### src/rtl/priority_encoder_pkg.sv
// Shared constants and helpers for the registered priority encoder.
package priority_encoder_pkg;

    localparam int DefaultEncodingSize = 3;

    // Width of the request vector for a given index width.
    function automatic int vecWidth(input int encodingSize);
        return 1 << encodingSize;
    endfunction

endpackage

### src/rtl/priority_encoder_if.sv
// Request/result bundle between a consumer and the priority encoder.
interface priority_encoder_if
    import priority_encoder_pkg::*;
#(
    parameter int EncodingSize = DefaultEncodingSize
);
    localparam int Width = vecWidth(EncodingSize);

    logic [0:Width-1]        in;
    logic                    pe_en;
    logic [EncodingSize-1:0] out;
    logic                    pe_found;
    logic                    pe_finish;

    modport master (
        output in,
        output pe_en,
        input  out,
        input  pe_found,
        input  pe_finish
    );

    modport slave (
        input  in,
        input  pe_en,
        output out,
        output pe_found,
        output pe_finish
    );
endinterface

### src/rtl/priority_encoder_pe_node.sv
// Tree cell: merges two (valid, index) pairs, the left (lower-index) side
// winning, and sets the index bit that this tree level contributes.
module pe_node
    import priority_encoder_pkg::*;
#(
    parameter int EncodingSize = DefaultEncodingSize,
    parameter int Level        = 0
) (
    input  logic                    i_leftValid,
    input  logic [EncodingSize-1:0] i_leftIdx,
    input  logic                    i_rightValid,
    input  logic [EncodingSize-1:0] i_rightIdx,
    output logic                    o_valid,
    output logic [EncodingSize-1:0] o_idx
);

    // Left child has priority; an empty subtree reports index 0.
    always_comb begin
        o_valid = i_leftValid | i_rightValid;
        o_idx   = '0;
        if (i_leftValid) begin
            o_idx = i_leftIdx;
        end else if (i_rightValid) begin
            o_idx        = i_rightIdx;
            o_idx[Level] = 1'b1;
        end
    end

endmodule

### src/rtl/priority_encoder.sv
// Registered priority encoder: returns the lowest asserted index of the
// request vector one clock after each pe_en strobe.
module priority_encoder
    import priority_encoder_pkg::*;
#(
    parameter int EncodingSize = DefaultEncodingSize
) (
    input  logic               clock,
    input  logic               reset_n,
    priority_encoder_if.slave  bus
);

    localparam int Width = vecWidth(EncodingSize);

    // Heap-ordered tree: node 1 is the root, nodes Width..2*Width-1 are the
    // request bits, and node n merges children 2n (left) and 2n+1 (right).
    logic                    w_valid [1:2*Width-1];
    logic [EncodingSize-1:0] w_idx   [1:2*Width-1];

    logic [EncodingSize-1:0] r_out;
    logic                    r_found;
    logic                    r_finish;

    genvar j, lvl, n;

    generate
        for (j = 0; j < Width; j++) begin : g_leaf
            assign w_valid[Width+j] = bus.in[j];
            assign w_idx[Width+j]   = '0;
        end

        for (lvl = 0; lvl < EncodingSize; lvl++) begin : g_level
            for (n = (Width >> (lvl + 1)); n < (Width >> lvl); n++) begin : g_node
                pe_node #(
                    .EncodingSize (EncodingSize),
                    .Level        (lvl)
                ) u_node (
                    .i_leftValid  (w_valid[2*n]),
                    .i_leftIdx    (w_idx[2*n]),
                    .i_rightValid (w_valid[2*n+1]),
                    .i_rightIdx   (w_idx[2*n+1]),
                    .o_valid      (w_valid[n]),
                    .o_idx        (w_idx[n])
                );
            end
        end
    endgenerate

    // Capture the tree result on a strobe; otherwise hold it and drop finish.
    always_ff @(posedge clock or negedge reset_n) begin
        if (!reset_n) begin
            r_out    <= '0;
            r_found  <= 1'b0;
            r_finish <= 1'b0;
        end else if (bus.pe_en) begin
            r_out    <= w_idx[1];
            r_found  <= w_valid[1];
            r_finish <= 1'b1;
        end else begin
            r_finish <= 1'b0;
        end
    end

    assign bus.out       = r_out;
    assign bus.pe_found  = r_found;
    assign bus.pe_finish = r_finish;

endmodule

### src/flat_wrapper.sv
// flat-port wrapper written by rule: the top's interface ports become plain ports
module priority_encoder_flat import priority_encoder_pkg::*;
#(
    parameter int EncodingSize = DefaultEncodingSize
)
  (clock, reset_n, bus_in, bus_pe_en, bus_out, bus_pe_found, bus_pe_finish);
  priority_encoder_if #(.EncodingSize(EncodingSize)) bus_i ();
  input  logic clock;
  input  logic reset_n;
  input wire logic [$bits(bus_i.in)-1:0] bus_in;
  input wire logic [$bits(bus_i.pe_en)-1:0] bus_pe_en;
  output wire logic [$bits(bus_i.out)-1:0] bus_out;
  output wire logic [$bits(bus_i.pe_found)-1:0] bus_pe_found;
  output wire logic [$bits(bus_i.pe_finish)-1:0] bus_pe_finish;
  assign bus_i.in = bus_in;
  assign bus_i.pe_en = bus_pe_en;
  assign bus_out = bus_i.out;
  assign bus_pe_found = bus_i.pe_found;
  assign bus_pe_finish = bus_i.pe_finish;
  priority_encoder #(.EncodingSize(EncodingSize)) u_core (.clock(clock), .reset_n(reset_n), .bus(bus_i));
endmodule
### config.mk
export PLATFORM = ihp-sg13g2
export DESIGN_NAME = priority_encoder_flat
export DESIGN_NICKNAME = d
export VERILOG_FILES = /design/src/rtl/priority_encoder_pkg.sv /design/src/rtl/priority_encoder_if.sv /design/src/rtl/priority_encoder_pe_node.sv /design/src/rtl/priority_encoder.sv /design/src/flat_wrapper.sv
export SDC_FILE = /design/constraint.sdc
export NUM_CORES = 1
export LEC_CHECK = 0
export BUFFER_PORTS_ARGS = -buffer_cell sg13g2_buf_2
export CAP_MARGIN = 20
export CELL_PAD_IN_SITES_DETAIL_PLACEMENT = 1
export CELL_PAD_IN_SITES_GLOBAL_PLACEMENT = 1
export CORE_AREA = 18 18 81 84
export DETAILED_ROUTE_END_ITERATION = 10
export DIE_AREA = 0 0 99 102
export PLACE_DENSITY_LB_ADDON = 0.1
export SYNTH_ARGS = -nofsm -noshare
export SYNTH_HDL_FRONTEND = slang
export SYNTH_HIERARCHICAL = 1
export SYNTH_SLANG_ARGS = --single-unit
### constraint.sdc
create_clock -name clock -period 0.8 [get_ports clock]
set_input_delay 0 -clock clock [delete_from_list [all_inputs] [get_ports clock]]
set_output_delay 0 -clock clock [all_outputs]
set_load 0.01 [all_outputs]
# == Word-level counts from Yosys, hierarchy flattened ==
# Index checks and enable logic that the tools add are counted.
# W data, S select, Z words.
# classes
mux,15
n_bitwise,7
# op_table
operator,n
$mux W3,4
$mux W1,9
$or A1 B1 Y1,7
$mux W2,2
# totals
register_bits,5
input_bits,11
output_inout_bits,5
elab_cells,25

# == Depth between registers and ports, before layout ==
# depth
ltp_word,6
depth_mapped,6
depth_no_buf,6

# == Cells and area by module ==
# The synthesis kept the hierarchy.
# modules_own_cells
mod,instances,cells_per_inst,area_per_inst_um2
pe_node,7,8,76.2
priority_encoder,1,10,324.8

# == Worst setup path before layout ==
# No wires, ideal clock.
# synth_path
path_kind,input-to-reg
from,input bus_in[6]
to,register u_core.r_found (netlist: u_core/bus.pe_found)
setup_time_ns,0.122
arrival_time_ns,0.547
slack_ns,0.131
cell_stages,4
path_buffers,0
path_cell_list,or2_2 -> or2_2 -> or2_2 -> mux2_1
# synth_rtl
item,line_no,rtl
"start, declared",flat_wrapper.sv:10,input wire logic [$bits(bus_i.in)-1:0] bus_in;
"end signal, assigned",priority_encoder.sv:57,r_found <= w_valid[1];
"end, declared",priority_encoder.sv:21,logic r_found;

==> results by group <==
Run status
  – Status: finished clean

Timing
  – Hold Vio Cnt, Final: 0
  – Clock Skew: 0 ps
  – Max-fanout violation count: 0
  – Rel. slew slack: 0.964
  – RSZ-0062 raised after global routing: false
  – Final worst path period share: 0.757
  – Worst slew pin tran: 90.3 ps
  – F_max: 1650 MHz
  – Setup TNS: 0 ps
  – Post-route setup slack: 194 ps
  – Slew Limit Fails: 0
  – Final min period: 606 ps
  – Count of final setup violators: 0

CTS
  – Root Buffer: buf_2
  – Worst-Skew Late Latency: 140 ps
  – H-tree levels: 1
  – Total CTS buffers: 3
  – Clk pin slew, worst setup/hold paths: 40 ps
  – Post-cts sizing count: 0
  – CTS sink count: 5
  – Clock Path Buffers: 2
  – TritonCTS clock tree: built

Pwr
  – Max IR drop VDD: 1.35 mV
  – Leakage power: 181 nW
  – PD cells: 632 nW/µm²

Route
  – Drt first pass iters: 2
  – Metal4 WL post-DR: 0 µm
  – DRT iter0 DRCs: 7
  – Routed vias/inst: 4.36
  – Via count: 371
  – DR WL/cell: 16.0 µm
  – WL final: 1360 µm
  – Metal3 wire len: 555 µm
  – Post-route ant nets: 0
  – DRC errors left: 0
  – Routed Metal2 length: 804 µm

Floorplanning
  – TAP cells: 0
  – Overall die width: 99 µm
  – Placeable Area: 4010 µm²
  – Starting Density: 0.185
  – Ports: 16
  – Rows: 17
  – Die Area: 10100 µm²
  – Die H: 102 µm

Global routing
  – First-pass GRT wire length: 2300 µm
  – GR Overflow Total: 0
  – GRT Total Usage: 0.0203
  – Initial antenna violation count: 0
  – Vias in the first global route: 427
  – Largest net degree at the start of global routing: 7

Placed design
  – IO Port Bufs: 15
  – Dpl ws: 38.3 ps
  – Placed inst area: 978 µm²
  – Half-perimeter wire length after placement: 1190 µm
  – Final GP Congestion: 0.450

Setup path
  – Worst R2R End: u_core/bus.out[2]$_DFFE_PN0P_
  – Data required, critical path: 830 ps
  – Critical path launch point: bus_in[5]
  – CP max FO: 6
  – Most used cell, CP: or2_2
  – CP Cell Sequence: buf_2 -> or2_2 -> or2_2 -> or2_2 -> mux2_1
  – Critical path's largest stage delay: 170 ps
  – CP Capture Type: register
  – Reg2Reg Setup Slack: 400 ps
  – Crit Path Category: input pin to register
  – Worst path slowest cell: or2_2
  – CP Launch Type: input pin
  – Crit path DAT: 640 ps
  – R2R cell count: 1
  – Reg2reg start: u_core/bus.out[2]$_DFFE_PN0P_
  – Crit path capture: u_core/bus.pe_found$_DFFE_PN0P_

Synth
  – Syn_area_per_cell: 14.5 µm²
  – Synth Warn #: 11
  – Gate Count Post-Synth: 51
  – Cell area after synthesis: 740 µm²

Job
  – Number of max-cap violations: 0

Finish
  – Nets: 97
  – Core Util, Final: 0.256
  – Final Cell Area: 1030 µm²
  – Inserted Diodes: 0
  – Synth-to-Final Area Change: 38.7%
  – Share of cells above drive strength 1: 0.294

Hold path
  – Hold WC Path Type: input pin to async pin
-- what timing repair did --
action | 4_1_cts | 5_1_grt
setup buffers | 0 | 0
hold buffers | 1 | 0
endpoints found under the hold margin | 1 | 0
-- sequential cells by signal (all words and copies together) (netlist names) --
register              flops
u_core/bus.pe_finish      1
u_core/bus.out            3
u_core/bus.pe_found       1
-- per-layer routing --
| metal | track usage | part of all wire | vias up |
|---|---|---|---|
| Metal5 | 0 | 0 | - |
| Metal2 | 0.0550 | 0.59 | 138 |
| Metal4 | 0 | 0 | 0 |
| Metal3 | 0.0290 | 0.41 | 0 |
| Metal1 | - | - | 233 |
-- critical path, delay by kind of cell --
kind	cells	cell delay [ps]
simple gates	3	460
buf+inv	1	70
mux	1	110
-- report_power, final --
| part | internal (mW) | total [mW] | switching (mW) |
|---|---|---|---|
| logic | 0.0809 | 0.144 | 0.0626 |
| registers | 0.358 | 0.365 | 0.00707 |
| clock network | 0.0772 | 0.140 | 0.0624 |
-- layout by cell type, fill, tap and decap left out, drive strengths merged --
master and count:
buf 21, dfrbpq 5, dlygate4sd3 1, inv 1, mux2 11, nand2 18, o21ai 9, or2 7
tielo 12
-- through the flow --
step	hold slack, ps	total power [mW]	instances
after global placement	146	0.510	80
after floorplan	32.2	0.451	62
after detailed placement	142	0.510	80
final	65.5	0.649	85
after CTS	65.0	0.654	85
after global routing	57.7	0.691	85
-- cell type report --
class	count	area, µm²
clock inverters	1	5.44
flip-flops and latches	5	245
multi-input cells	45	488
clock buffers	3	27.2
fillers	319	2980
tie cells	12	87.1
repair buffers	19	174
-- how the worst min path moves through the flow --
stage | endpoint | slack (ps) | startpoint | depth (start not counted)
6_report | u_core/bus.out[1]$_DFFE_PN0P_ | 70 | reset_n | 1
5_1_grt | u_core/bus.out[1]$_DFFE_PN0P_ | 60 | reset_n | 1
4_1_cts | u_core/bus.out[1]$_DFFE_PN0P_ | 60 | reset_n | 1
3_5_place_dp | u_core/bus.pe_finish$_DFF_PN0_ | 140 | bus_pe_en | 1
3_3_place_gp | u_core/bus.pe_finish$_DFF_PN0_ | 150 | bus_pe_en | 1
2_1_floorplan | u_core/bus.pe_finish$_DFF_PN0_ | 30 | bus_pe_en | 0
Power figures use the tool's default switching activity.
